[config.mk]
export PLATFORM = asap7
export DESIGN_NAME = alu_ctrl
export DESIGN_NICKNAME = d
export VERILOG_FILES = /design/src/rtl/alu_ctrl.sv
export SDC_FILE = /design/constraint.sdc
export NUM_CORES = 1
export LEC_CHECK = 0
export BUFFER_PORTS_ARGS = -buffer_cell BUFx2_ASAP7_75t_R
export CAP_MARGIN = 20
export CORE_MARGIN = 1.2
export CORE_UTILIZATION = 42
export CORNER = BC
export DETAILED_ROUTE_END_ITERATION = 7
export GPL_ROUTABILITY_DRIVEN = 0
export PLACE_DENSITY = 0.59
export RECOVER_POWER = 50
export SYNTH_ARGS = -nofsm -noshare
export SYNTH_HDL_FRONTEND = slang
export SYNTH_SLANG_ARGS = --single-unit
[constraint.sdc]
# times in ps, capacitances in fF
create_clock -name CLK -period 530 [get_ports CLK]
set_input_delay 53 -clock CLK [delete_from_list [all_inputs] [get_ports CLK]]
set_output_delay 53 -clock CLK [all_outputs]
set_load 2 [all_outputs]
[src/rtl/alu_ctrl.sv]
// Issue/writeback controller wrapped around a registered ALU: accepts one
// instruction per 3 cycles, reads operands from an 8-entry register file and commits the result.
module alu_ctrl #(
  parameter int          DATA_W = 16,
  parameter logic [3:0]  LDI_OP = 4'd0
) (
  input  logic              CLK,
  input  logic              reset,
  input  logic              in_valid,
  output logic              in_ready,
  input  logic [15:0]       in_instr,
  output logic [3:0]        alu_op,
  output logic [DATA_W-1:0] alu_a,
  output logic [DATA_W-1:0] alu_b,
  input  logic [DATA_W-1:0] alu_out,
  output logic              done,
  output logic [DATA_W-1:0] result,
  output logic              flag_z,
  output logic              err,
  input  logic [2:0]        dbg_addr,
  output logic [DATA_W-1:0] dbg_data
);

  typedef enum logic [1:0] {IDLE, ISSUE, WB} state_t;

  state_t                  state_q, state_d;
  logic [15:0]             instr_q, instr_d;
  logic [7:0][DATA_W-1:0]  rf_q;
  logic [DATA_W-1:0]       result_q, result_d;
  logic                    flag_z_q, flag_z_d;
  logic                    wr_en;
  logic [DATA_W-1:0]       wr_data;

  logic [3:0]              op;
  logic [2:0]              rd, ra, rb;
  logic [DATA_W-1:0]       imm_ext;
  logic                    is_ldi, is_alu;

  assign op      = instr_q[15:12];
  assign rd      = instr_q[11:9];
  assign ra      = instr_q[8:6];
  assign rb      = instr_q[5:3];
  assign imm_ext = {{(DATA_W-9){1'b0}}, instr_q[8:0]};
  assign is_ldi  = (op == LDI_OP);
  assign is_alu  = !is_ldi && (op >= 4'd1) && (op <= 4'd10);

  // Operands are read from the latched instruction; the write lands only at
  // the end of WB, so an aliased rd always sees pre-write values.
  assign alu_a    = rf_q[ra];
  assign alu_b    = rf_q[rb];
  assign dbg_data = rf_q[dbg_addr];
  assign result   = result_q;
  assign flag_z   = flag_z_q;

  always_comb begin
    state_d  = state_q;
    instr_d  = instr_q;
    in_ready = 1'b0;
    alu_op   = 4'd0;
    done     = 1'b0;
    err      = 1'b0;
    wr_en    = 1'b0;
    wr_data  = alu_out;
    result_d = result_q;
    flag_z_d = flag_z_q;
    case (state_q)
      IDLE: begin
        in_ready = !reset;
        if (in_valid && !reset) begin
          state_d = ISSUE;
          instr_d = in_instr;
        end
      end
      ISSUE: begin
        // A zero opcode keeps the ALU holding its output for LDI/illegal.
        if (is_alu) alu_op = op;
        state_d = WB;
      end
      WB: begin
        done    = 1'b1;
        state_d = IDLE;
        if (is_alu) begin
          wr_en    = 1'b1;
          wr_data  = alu_out;
          result_d = alu_out;
          flag_z_d = (alu_out == '0);
        end else if (is_ldi) begin
          wr_en    = 1'b1;
          wr_data  = imm_ext;
          result_d = imm_ext;
          flag_z_d = (imm_ext == '0);
        end else begin
          err = 1'b1;
        end
      end
      default: state_d = IDLE;
    endcase
  end

  always_ff @(posedge CLK or posedge reset) begin
    if (reset) begin
      state_q  <= IDLE;
      instr_q  <= '0;
      result_q <= '0;
      flag_z_q <= 1'b0;
    end else begin
      state_q  <= state_d;
      instr_q  <= instr_d;
      result_q <= result_d;
      flag_z_q <= flag_z_d;
    end
  end

  always_ff @(posedge CLK or posedge reset) begin
    if (reset)      rf_q     <= '0;
    else if (wr_en) rf_q[rd] <= wr_data;
  end

endmodule
# After elaboration in Yosys (flattened, before gate mapping)
# Cells that the tools add are included.
[word_totals]
inputBits = 38
out_inout_bits = 72
word_cells = 63
regBits = 163
[op_classes]
eq_ne = 3
order_cmp = 7
mux = 28
reduce_logical = 13
[op_table]
columns = ["operator", "count"]
rows = [
  ["$bmux W16 S3", 3],
  ["$mux W16", 9],
  ["$bwmux W128", 1],
  ["$demux W16 S3", 1],
  ["$logic_not A16 Y1", 2],
  ["$lt A3 B4 Y1 const B", 4],
  ["$mux W1", 10],
  ["$mux W4", 2],
  ["$ge A4 B1 Y1 const B", 1],
  ["$le A4 B4 Y1 const B", 1],
  ["$logic_and A1 B1 Y1", 4],
  ["$logic_not A4 Y1", 1],
  ["$pmux W2 S2", 1],
  ["$reduce_and A2 Y1", 2],
  ["$ge A3 B1 Y1 const B", 1],
  ["$eq A2 B1 Y1 const B", 1],
  ["$eq A2 B2 Y1 const B", 1],
  ["$logic_not A1 Y1", 2],
  ["$logic_not A2 Y1", 1],
  ["$mux W2", 1],
  ["$ne A2 B2 Y1 const B", 1],
  ["$reduce_bool A2 Y1", 1],
]

# Logic depth before layout (Yosys ltp)
# Gate-level depths: netlist (run 1).
[depth]
depth_word = 7
depth_mapped = 7

# Worst setup path after synthesis (run 1)
# No wires, ideal clock.
[synth_path]
kind = "input-to-output"
start = "in reset"
end = "out in_ready"
cell_stages = 2
slack_ps = 27.6
required_ps = 477.0
t_arrival_ps = 449.4
path_cell_list = "INVx1 AND3x1"
[synth_between]
elab_chain_cells = 2
[synth_rtl]
columns = ["item", "line_no", "rtl"]
rows = [
  ["start: declaration", "8", "input logic reset,"],
  ["$logic_not A1 Y1 (no line)", "--", ""],
  ["$mux W1", "66", "case (state_q)"],
  ["end: declaration", "10", "output logic in_ready,"],
]
# Every way passes these cells.

# Worst setup path in the final report (run 1)
[layout_path]
start = "reg instr_q[7]"
end = "out alu_a[2]"
[layout_between]
elab_chain_cells = 2
[layout_rtl]
columns = ["item", "line_no", "rtl"]
rows = [
  ["start: declaration", "27", "logic [15:0] instr_q, instr_d;"],
  ["start signal: assignment", "108", "instr_q <= instr_d;"],
  ["$bmux W16 S3", "49", "assign alu_a = rf_q[ra];"],
  ["$mux W16 (not written as such)", "49", ""],
  ["end: declaration", "13", "output logic [DATA_W-1:0] alu_a,"],
]
# Every way passes these cells. The select of a mux whose other input is x is not followed.

==> flow_summary_export.csv, run 1 <==
group,metric,value,unit
clocking,htreeDepth,4,
place,io_buffers,109,
logic_synthesis,synth.top_cells.by_area,"DFFASRHQNx1 37%, AO21x1 12%, OA211x2 10%, NAND2x1 8.8%, OA21x2 8.6%",
critical_path,rr_endpoint,"rf_q[97]$_DFFE_PP0P_",
critical_path,path_class,"flop to output pin",
logic_synthesis,ys_seq_area_share,36.5,%
logic_synthesis,yosys-top-cells-count,"233 x AO21x1, 171 x NAND2x1, 163 x DFFASRHQNx1",
final_layout,fillerInstances,2169,
floorplanning,dieHeight,22.5,µm
place,dpl_cell_area,180,µm²
critical_path,worst_setup_path_end_kind,"output pin",
clocking,cts_setup_buffers,0,
logic_synthesis,synth.avg_cell_area,0.125,µm²
timing,fmax,2.38,GHz
final_layout,multi_input_area,90.2,µm²
flow_run,cap_violations,0,
timing,setup_violations,0,
logic_synthesis,yosys_warnings,1,
logic_synthesis,synth_area,169,µm²
hold_path,hp-start,"alu_out[15]",
timing,setup_tns,0,ps
clocking,cts_buffer_depth,2,
pwr,clkPwrFrac,15.0,%
floorplanning,die_x,22.5,µm
logic_synthesis,synth.top_cell.area_share,36.5,%
critical_path,worstPathCellList,"INVx1 > OA211x2 > OR3x1 > OA21x2 > BUFx2",
logic_synthesis,synthXorXnorAreaFrac,0,%
pwr,switchingPower,1070,µW
grt,grt_max_degree,140,
pwr,p_int,1670,µW
final_layout,area_delta_synth_final,9.70,%
pwr,comb_power_share,50.1,%
floorplanning,core_area,394,µm²
routing,wirelength,4910,µm
floorplanning,num_io_pins,110,
final_layout,nets,1590,
critical_path,r2r_start,"state_q[0]$_DFFE_PP0P_",
critical_path,crit_slowest_cell,"DFFASRHQNx1",
floorplanning,start_util,42.9,%
pwr,p_per_area,14700,mW/mm²
routing,drt_iter0_markers,385,
timing,skew,3.76,ps
clocking,cts_buffers,17,
hold_path,hold-path-endpoint,"result[15]$_DFFE_PP0P_",
routing,first_pass_iters,4,
logic_synthesis,synth-seq-cells,163,
hold_path,min_path_cells,2,
logic_synthesis,ys.flop_type,"DFFASRHQNx1",
critical_path,reg2reg_slack,203,ps
final_layout,antenna_cells,0,
timing,fin_crit_sh,79.1,%
timing,max_slew_margin,14.2,%
grt,grt_usage,11.5,%
grt,grt.overflow.total,0,
critical_path,cp.required,477,ps
clocking,root_buffer,"BUFx4",
logic_synthesis,synth_comb_area_leader,"compound AO/OA/AOI/OAI gates",
logic_synthesis,post-synth-top-area-cell,"DFFASRHQNx1",
timing,finalMaxSlewViolations,0,
clocking,clk_pin_slew,14,ps
logic_synthesis,yosysMostFrequentCell,"AO21x1",
grt,grt_pass1_wl,7200,µm
pwr,power,2730,µW
final_layout,post-route-cell-area,185,µm²
routing,vias_per_cell,8.19,
floorplanning,rows,73,
critical_path,crit_arrival,366,ps
timing,min_period,419,ps
timing,hold_violations,0,
place,place_inst,1668,
run_status,outcome,"complete, no violations",
final_layout,stdcell_count,1711,
grt,grt_pass1_vias,11900,
critical_path,critPathLaunchType,"flop",
place,hpwl,3320,µm
clocking,ctsResizeCount,0,
routing,drcViolationCount,0,
pwr,switching_share,39.0,%
clocking,cts_tree,"built",
routing,num_vias,14000,
floorplanning,die_area,505,µm²
routing,postRouteAntennaNets,0,
critical_path,crit_start,"instr_q[7]$_DFFE_PP0P_",
logic_synthesis,synth_compound_area_share,36.4,%
timing,rsz0062_at_grt,"no",
clocking,worstSkewPairLatency,65,ps
timing,worst_pin_slew,275,ps
routing,wl_per_cell,2.87,µm
clocking,cts.sinks,163,
critical_path,critPathMaxFanout,25,
logic_synthesis,postSynthCellCount,1355,
final_layout,regArea,61.8,µm²
logic_synthesis,synth_fa_ha_area_share,0,%
logic_synthesis,synth_cell_types,30,
final_layout,drive_gt1_share,31.1,%
hold_path,hold_path.class,"input port to flop",
logic_synthesis,async_flop_share,100,%
critical_path,reg2reg_depth,3,
critical_path,worst_path_largest_cell_delay,101,ps
pwr,pwr-share-seq,34.9,%
pwr,leakage,0.0935,µW
logic_synthesis,synthSimpleGateAreaFrac,17.0,%
pwr,ir_drop,3.51,mV
## power groups by stage
stage               logic, µW  registers, µW  clock network, µW
floorplan                1170            914                  0
global placement         1350            962                  0
detailed placement       1360            963                  0
CTS                      1360            952                412
global route             1430            967                427
finish                   1370            953                410
## final cells by class
cell class | count | area share [%]
multi-input combinational | 919 | 48.6
sequential | 163 | 33.3
timing repair buffer | 132 | 5.46
tie | 163 | 3.84
inverter | 156 | 3.69
tap | 146 | 2.30
clock buffer | 19 | 1.98
clock inverter | 13 | 0.763
## cells in the final DEF, fill, tap and decap left out, types with 3 or more instances in the layout
cell	instances
AO21x2	6
INVx1	154
AO21x1	233
DFFASRHQNx1	163
OAI21x1	57
OA211x2	147
OR4x1	4
BUFx10	16
BUFx2	122
AND4x1	11
TIEHIx1	163
BUFx6f	6
AO22x1	13
AND2x2	3
INVx5	6
INVx4	3
INVx3	3
BUFx3	5
NOR2x1	51
NAND2x1	171
OR2x2	15
OA21x2	143
OR3x1	49
AND3x1	5
## worst max-delay path: cells and delay by family, from the launching register on
family	cells	cell delay, ps
AOI/OAI and AO/OA	2	71
buffers and inverters	2	94
DFF	1	101
and+or+nand+nor	1	25
## per-layer routing
metal	GRT usage, %	wire length [µm]
M4	2.57	514
M2	29.9	2020
M6	0	0
M5	1.71	72
M7	0	0
M3	22.0	2310
## cells by family after synthesis
group | Yosys count
flip-flops | 163
AO/OA/AOI/OAI | 602
other | 1
AND/OR/NAND/NOR | 317
buffers and inverters | 272
## stage by stage
stage                     hold slack, ps  setup slack, ps  utilization (%)
after floorplan                     45.3             27.6                -
after global placement              46.6              195             45.6
after detailed placement            46.8              191             45.6
after CTS                          0.258              118             47.1
after global routing               0.634              103             47.1
final                               4.56              111             47.1
## sequential cells by signal, summed over array words and instances (netlist names)
signal and flops:
state_q 2, instr_q 16, rf_q 128, flag_z 1, result 16
## timing repair
action | CTS | global route
hold endpoints to repair | 19 | 0
hold buffers | 9 | 0
endpoints found under the setup margin | 0 | 0
## worst max path at each step
stage                    end  slack [ps]  cells past startpoint
floorplan           in_ready          28                      2
global placement    alu_a[3]         195                      5
detailed placement  alu_a[2]         191                      5
CTS                 alu_a[8]         118                      5
global route        alu_a[8]         103                      5
finish              alu_a[2]         111                      5
No activity file was read; power rests on OpenSTA's default activity.
==> run 2: changes to the inputs <==
Settings changed: ABC_AREA from default to 1.
Clock period 530 ps to 400 ps, I/O delays scaled along.
==> flow_summary_export.csv, run 2 <==
group,metric,value,unit
routing,wl_m3,2560,µm
logic_synthesis,post-synth-top-area-cell,"DFFASRHQNx1",
final_layout,layout_common_cells,"354 x AOI21x1, 218 x AO21x1, 181 x INVx1",
logic_synthesis,yosysMostFrequentCell,"AOI21x1",
critical_path,r2r_start,"instr_q[14]$_DFFE_PP0P_",
timing,worst_pin_slew,283,ps
clocking,worstSkewPairLatency,65,ps
floorplanning,core_area,426,µm²
critical_path,crit_slowest_cell,"AO21x1",
logic_synthesis,yosys-top-cells-count,"354 x AOI21x1, 218 x AO21x1, 183 x INVx1",
clocking,root_buffer,"BUFx4",
routing,first_pass_iters,6,
critical_path,path_class,"flop to output pin",
timing,fmax,2.75,GHz
critical_path,worstPathCellList,"BUFx6f > AO21x1 > AOI21x1 > OAI21x1 > OAI21x1 > BUFx2",
timing,finalMaxSlewViolations,0,
final_layout,area_delta_synth_final,11.2,%
routing,drt_iter0_markers,252,
place,hpwl,3430,µm
logic_synthesis,synth.avg_cell_area,0.128,µm²
critical_path,path_delay_family,"compound AO/OA/AOI/OAI gates",
critical_path,worst_setup_path_end_kind,"output pin",
floorplanning,rows,76,
grt,grt_pass1_vias,12800,
logic_synthesis,ys.flop_type,"DFFASRHQNx1",
timing,hold_ws,3.20,ps
hold_path,min_path_cells,4,
final_layout,layout_commonest_cell,"AOI21x1",
pwr,power,3510,µW
logic_synthesis,synth_area,182,µm²
critical_path,reg2reg_depth,6,
run_status,outcome,"complete, no violations",
critical_path,rr_endpoint,"rf_q[13]$_DFFE_PP0P_",
clocking,ctsResizeCount,0,
critical_path,cp.required,360,ps
logic_synthesis,async_flop_share,100,%
logic_synthesis,synth-seq-cells,163,
final_layout,drive_gt1_share,20.2,%
routing,dr.max_layer_used,"M5",
floorplanning,die_area,538,µm²
clocking,clk_pin_slew,15,ps
clocking,cts_buffers,17,
hold_path,hold_path.class,"input port to flop",
clocking,cts_tree,"built",
timing,fin_crit_sh,91.0,%
final_layout,largest_reg_flops,128,
routing,vias_per_cell,8.09,
pwr,p_per_area,17400,mW/mm²
pwr,ir_drop,4.24,mV
clocking,htreeDepth,4,
logic_synthesis,ys_seq_area_share,34.0,%
timing,skew,4.23,ps
hold_path,hp-start,"alu_out[13]",
place,place_inst,1749,
timing,min_period,364,ps
place,io_buffers,109,
flow_run,cap_violations,0,
critical_path,reg2reg_slack,73,ps
clocking,cts_buffer_depth,2,
timing,max_slew_margin,11.4,%
grt,grt_usage,11.9,%
timing,setup_tns,0,ps
logic_synthesis,postSynthCellCount,1419,
final_layout,stdcell_count,1819,
routing,wl_per_cell,2.93,µm
floorplanning,die_x,23.2,µm
timing,hold_violations,0,
critical_path,worst_path_most_repeated_cell,"OAI21x1",
pwr,leakage,0.0925,µW
timing,setup_violations,0,
grt,grt.overflow.total,0,
routing,num_vias,14700,
final_layout,nets,1692,
logic_synthesis,yosys_warnings,1,
grt,grt_max_degree,82,
floorplanning,dieHeight,23.2,µm
critical_path,path_buf_inv,2,
final_layout,fin_util,47.5,%
hold_path,hold-path-endpoint,"result[13]$_DFFE_PP0P_",
critical_path,critPathMaxFanout,81,
logic_synthesis,synth.top_cells.by_area,"DFFASRHQNx1 34%, AOI21x1 23%, AO21x1 10%, OAI21x1 8.1%, INVx1 4.4%",
routing,m2Wirelength,2000,µm
logic_synthesis,synth.top_cell.area_share,34.0,%
timing,rsz0062_at_grt,"no",
critical_path,crit_arrival,324,ps
grt,grt_pass1_wl,7840,µm
logic_synthesis,synth_cell_types,23,
final_layout,regMostFlops,"rf_q",
routing,wl_m4,688,µm
routing,drcViolationCount,0,
routing,wirelength,5330,µm
clocking,cts.sinks,163,
floorplanning,start_util,42.7,%
final_layout,antenna_cells,0,
floorplanning,num_io_pins,110,
critical_path,worst_path_largest_cell_delay,49,ps
critical_path,critPathLaunchType,"flop",
routing,postRouteAntennaNets,0,
-- run 2: cell count changes in the layout (fill, tap and decap cells not counted), moves of 19 or more --
cell and delta:
AOI21x1 +354, NAND2x1 -158, OA211x2 -147, OA21x2 -143, OAI21x1 +69, AND2x2 +50
OR3x1 -49, OA22x2 +47, AND3x1 +31, BUFx2 +28, INVx1 +27, BUFx3 +19
-- run 2: cell type report --
class | instances | area [µm²]
fillers | 2279 | 223
multi-input cells | 942 | 101
flip-flops and latches | 163 | 61.8
repair buffers | 181 | 14.1
inverters | 186 | 8.24
tie cells | 163 | 7.13
well taps | 152 | 4.43
clock buffers | 20 | 4.01
clock inverters | 12 | 1.55
-- run 2: worst min-delay path, stage by stage --
cell and delay (ps):
BUFx2 10, BUFx2 16, INVx1 8, OAI22x1 6
-- run 2: where the power goes --
part	switching, µW	internal [µW]
clock network	269	302
logic	1010	701
registers	272	959
total	1550	1960
-- run 2: kinds of logic (layout without fill, tap and decap cells) --
kind of cell,after synthesis,count (layout),synth area share (%)
AO/OA/AOI/OAI,753,753,45.7
buffers and inverters,313,399,10.4
flip-flops,163,163,34.0
other,1,163,0.0241
AND/OR/NAND/NOR,189,189,9.80
-- run 2: worst max-delay path by stage --
stage | start | endpoint | slack (ps) | cells after the start
after floorplan | reset | instr_q[5]$_DFFE_PP0P_ | 42 | 6
after global placement | dbg_addr[0] | dbg_data[14] | 133 | 8
after detailed placement | dbg_addr[0] | dbg_data[14] | 132 | 8
after CTS | instr_q[6]$_DFFE_PP0P_ | alu_a[6] | 66 | 6
after global routing | instr_q[3]$_DFFE_PP0P_ | alu_b[11] | 44 | 6
final | instr_q[3]$_DFFE_PP0P_ | alu_b[14] | 36 | 6
-- run 2: repair_timing --
item / in CTS / in global routing
hold endpoints to repair: 41 / 1
setup buffers: 0 / 0
hold buffers: 37 / 1
-- run 2: layer usage --
metal	vias to the layer above	track usage, %
M1	5108	-
M2	8416	29.1
M3	1115	23.8
M4	73	3.38
M5	0	1.78
M6	0	0
M7	-	0
-- run 2: metrics by stage --
| stage | worst slack [ps] | instance area [µm²] |
|---|---|---|
| 5_1_grt | 43.9 | 202 |
| 2_1_floorplan | 41.6 | 189 |
| 3_5_place_dp | 132 | 194 |
| 3_3_place_gp | 133 | 194 |
| 4_1_cts | 66.5 | 202 |
| 6_report | 36.2 | 202 |
==> run 3: changes to the inputs <==
Settings changed: CORE_ASPECT_RATIO from default to 0.9, HOLD_SLACK_MARGIN from default to 15.0.
==> flow_summary_export.csv, run 3 (synthesized netlist as in run 2, its figures left out) <==
group,metric,value,unit
clocking,cts_buffers,17,
timing,hold_violations,0,
place,place_inst,1740,
critical_path,crit_arrival,300,ps
clocking,htreeDepth,4,
floorplanning,die_area,538,µm²
timing,max_slew_margin,12.3,%
final_layout,antenna_cells,0,
clocking,ctsResizeCount,0,
clocking,cts_buffer_depth,2,
clocking,root_buffer,"BUFx8",
hold_path,min_path_cells,5,
timing,worst_pin_slew,281,ps
final_layout,area_delta_synth_final,12.8,%
place,hpwl,3380,µm
floorplanning,num_io_pins,110,
clocking,clk_pin_slew,11,ps
routing,wirelength,5450,µm
critical_path,reg2reg_depth,6,
hold_path,hold_path.class,"input port to flop",
floorplanning,rows,72,
floorplanning,dieHeight,22.1,µm
timing,min_period,340,ps
grt,grt_usage,12.2,%
hold_path,hold-path-endpoint,"result[9]$_DFFE_PP0P_",
routing,wl_m3,2680,µm
clocking,cts_tree,"built",
clocking,cts_setup_buffers,0,
critical_path,reg2reg_slack,109,ps
final_layout,nets,1717,
routing,drcViolationCount,0,
pwr,leakage,0.0954,µW
flow_run,cap_violations,0,
floorplanning,core_area,425,µm²
grt,grt_pass1_vias,13000,
final_layout,largest_reg_flops,128,
final_layout,layout_common_cells,"354 x AOI21x1, 218 x AO21x1, 181 x BUFx2",
routing,wl_per_cell,2.97,µm
routing,num_vias,14900,
final_layout,fillerInstances,2263,
place,io_buffers,109,
critical_path,path_class,"flop to output pin",
routing,drt_iter0_markers,365,
critical_path,cp.required,360,ps
clocking,cts.sinks,163,
floorplanning,die_x,24.3,µm
final_layout,stdcell_count,1834,
clocking,ctsHoldBuffers,64,
floorplanning,start_util,42.7,%
timing,hold_ws,18.7,ps
timing,rsz0062_at_grt,"no",
timing,skew,6.49,ps
critical_path,r2r_start,"instr_q[14]$_DFFE_PP0P_",
routing,first_pass_iters,4,
run_status,outcome,"complete, no violations",
timing,setup_violations,0,
routing,m2Wirelength,1980,µm
timing,finalMaxSlewViolations,0,
timing,setup_tns,0,ps
hold_path,hp-start,"alu_out[9]",
timing,fin_crit_sh,85.0,%
routing,wl_m4,716,µm
grt,grt.overflow.total,0,
grt,grt_pass1_wl,7990,µm
critical_path,critPathLaunchType,"flop",
final_layout,drive_gt1_share,21.3,%
grt,grt_max_degree,82,
routing,postRouteAntennaNets,0,
clocking,worstSkewPairLatency,62,ps
pwr,p_per_area,18000,mW/mm²
timing,fmax,2.94,GHz
critical_path,worst_setup_path_end_kind,"output pin",
final_layout,regMostFlops,"rf_q",
pwr,ir_drop,6.30,mV
critical_path,rr_endpoint,"rf_q[4]$_DFFE_PP0P_",
final_layout,layout_commonest_cell,"AOI21x1",
routing,vias_per_cell,8.13,
critical_path,critPathMaxFanout,49,
## run 3: cell types whose count changed in the layout (fill, tap and decap cells not counted), sizes merged
| cell | change |
|---|---|
| CKINVDC | -2 |
| BUF | +32 |
| INV | -7 |
## run 3: power breakdown
group / internal (µW) / total [µW] / switching (µW)
registers: 962 / 1230 / 268
logic: 705 / 1720 / 1010
clock network: 463 / 731 / 269
## run 3: worst max-delay path by stage
stage               slack (ps)                endpoint               startpoint
finish                      60                alu_a[7]   instr_q[6]$_DFFE_PP0P_
global route                59                alu_b[4]   instr_q[3]$_DFFE_PP0P_
CTS                         66               alu_a[10]   instr_q[6]$_DFFE_PP0P_
detailed placement         131    rf_q[51]$_DFFE_PP0P_  instr_q[12]$_DFFE_PP0P_
global placement           131    rf_q[51]$_DFFE_PP0P_  instr_q[12]$_DFFE_PP0P_
floorplan                   42  instr_q[5]$_DFFE_PP0P_                    reset
## run 3: critical path, stage by stage (launching register included)
cell and delay [ps]:
DFFASRHQNx1 47, INVx2 62, AO21x1 42, AOI21x1 11, OAI21x1 12, OAI21x1 10, BUFx2 22
## run 3: cell type report
| class | instances | area (µm²) | area share (%) |
|---|---|---|---|
| Timing Repair Buffer | 206 | 15.8 | 7.71 |
| Multi-Input combinational cell | 942 | 101 | 49.2 |
| Inverter | 186 | 8.25 | 4.03 |
| Sequential cell | 163 | 61.8 | 30.2 |
| Tap cell | 144 | 4.20 | 2.05 |
| Clock inverter | 3 | 0.233 | 0.114 |
| Tie cell | 163 | 7.13 | 3.48 |
| Clock buffer | 27 | 6.60 | 3.22 |
## run 3: routing by layer
| metal | GRT usage [%] | share of wire (%) | vias up |
|---|---|---|---|
| M6 | 0 | 0 | 0 |
| M4 | 3.62 | 13 | 94 |
| M5 | 1.69 | 1.4 | 0 |
| M7 | 0 | 0 | - |
| M1 | - | - | 5156 |
| M2 | 29.6 | 36 | 8522 |
| M3 | 24.6 | 49 | 1133 |
## run 3: through the flow
stage	total power [µW]	instance area (µm²)	util (%)	setup slack [ps]
2_1_floorplan	2630	189	-	41.6
3_3_place_gp	2920	194	45.5	131
3_5_place_dp	2930	194	45.5	131
4_1_cts	3670	205	48.2	66.0
5_1_grt	3800	205	48.2	58.7
6_report	3680	205	48.2	60.1
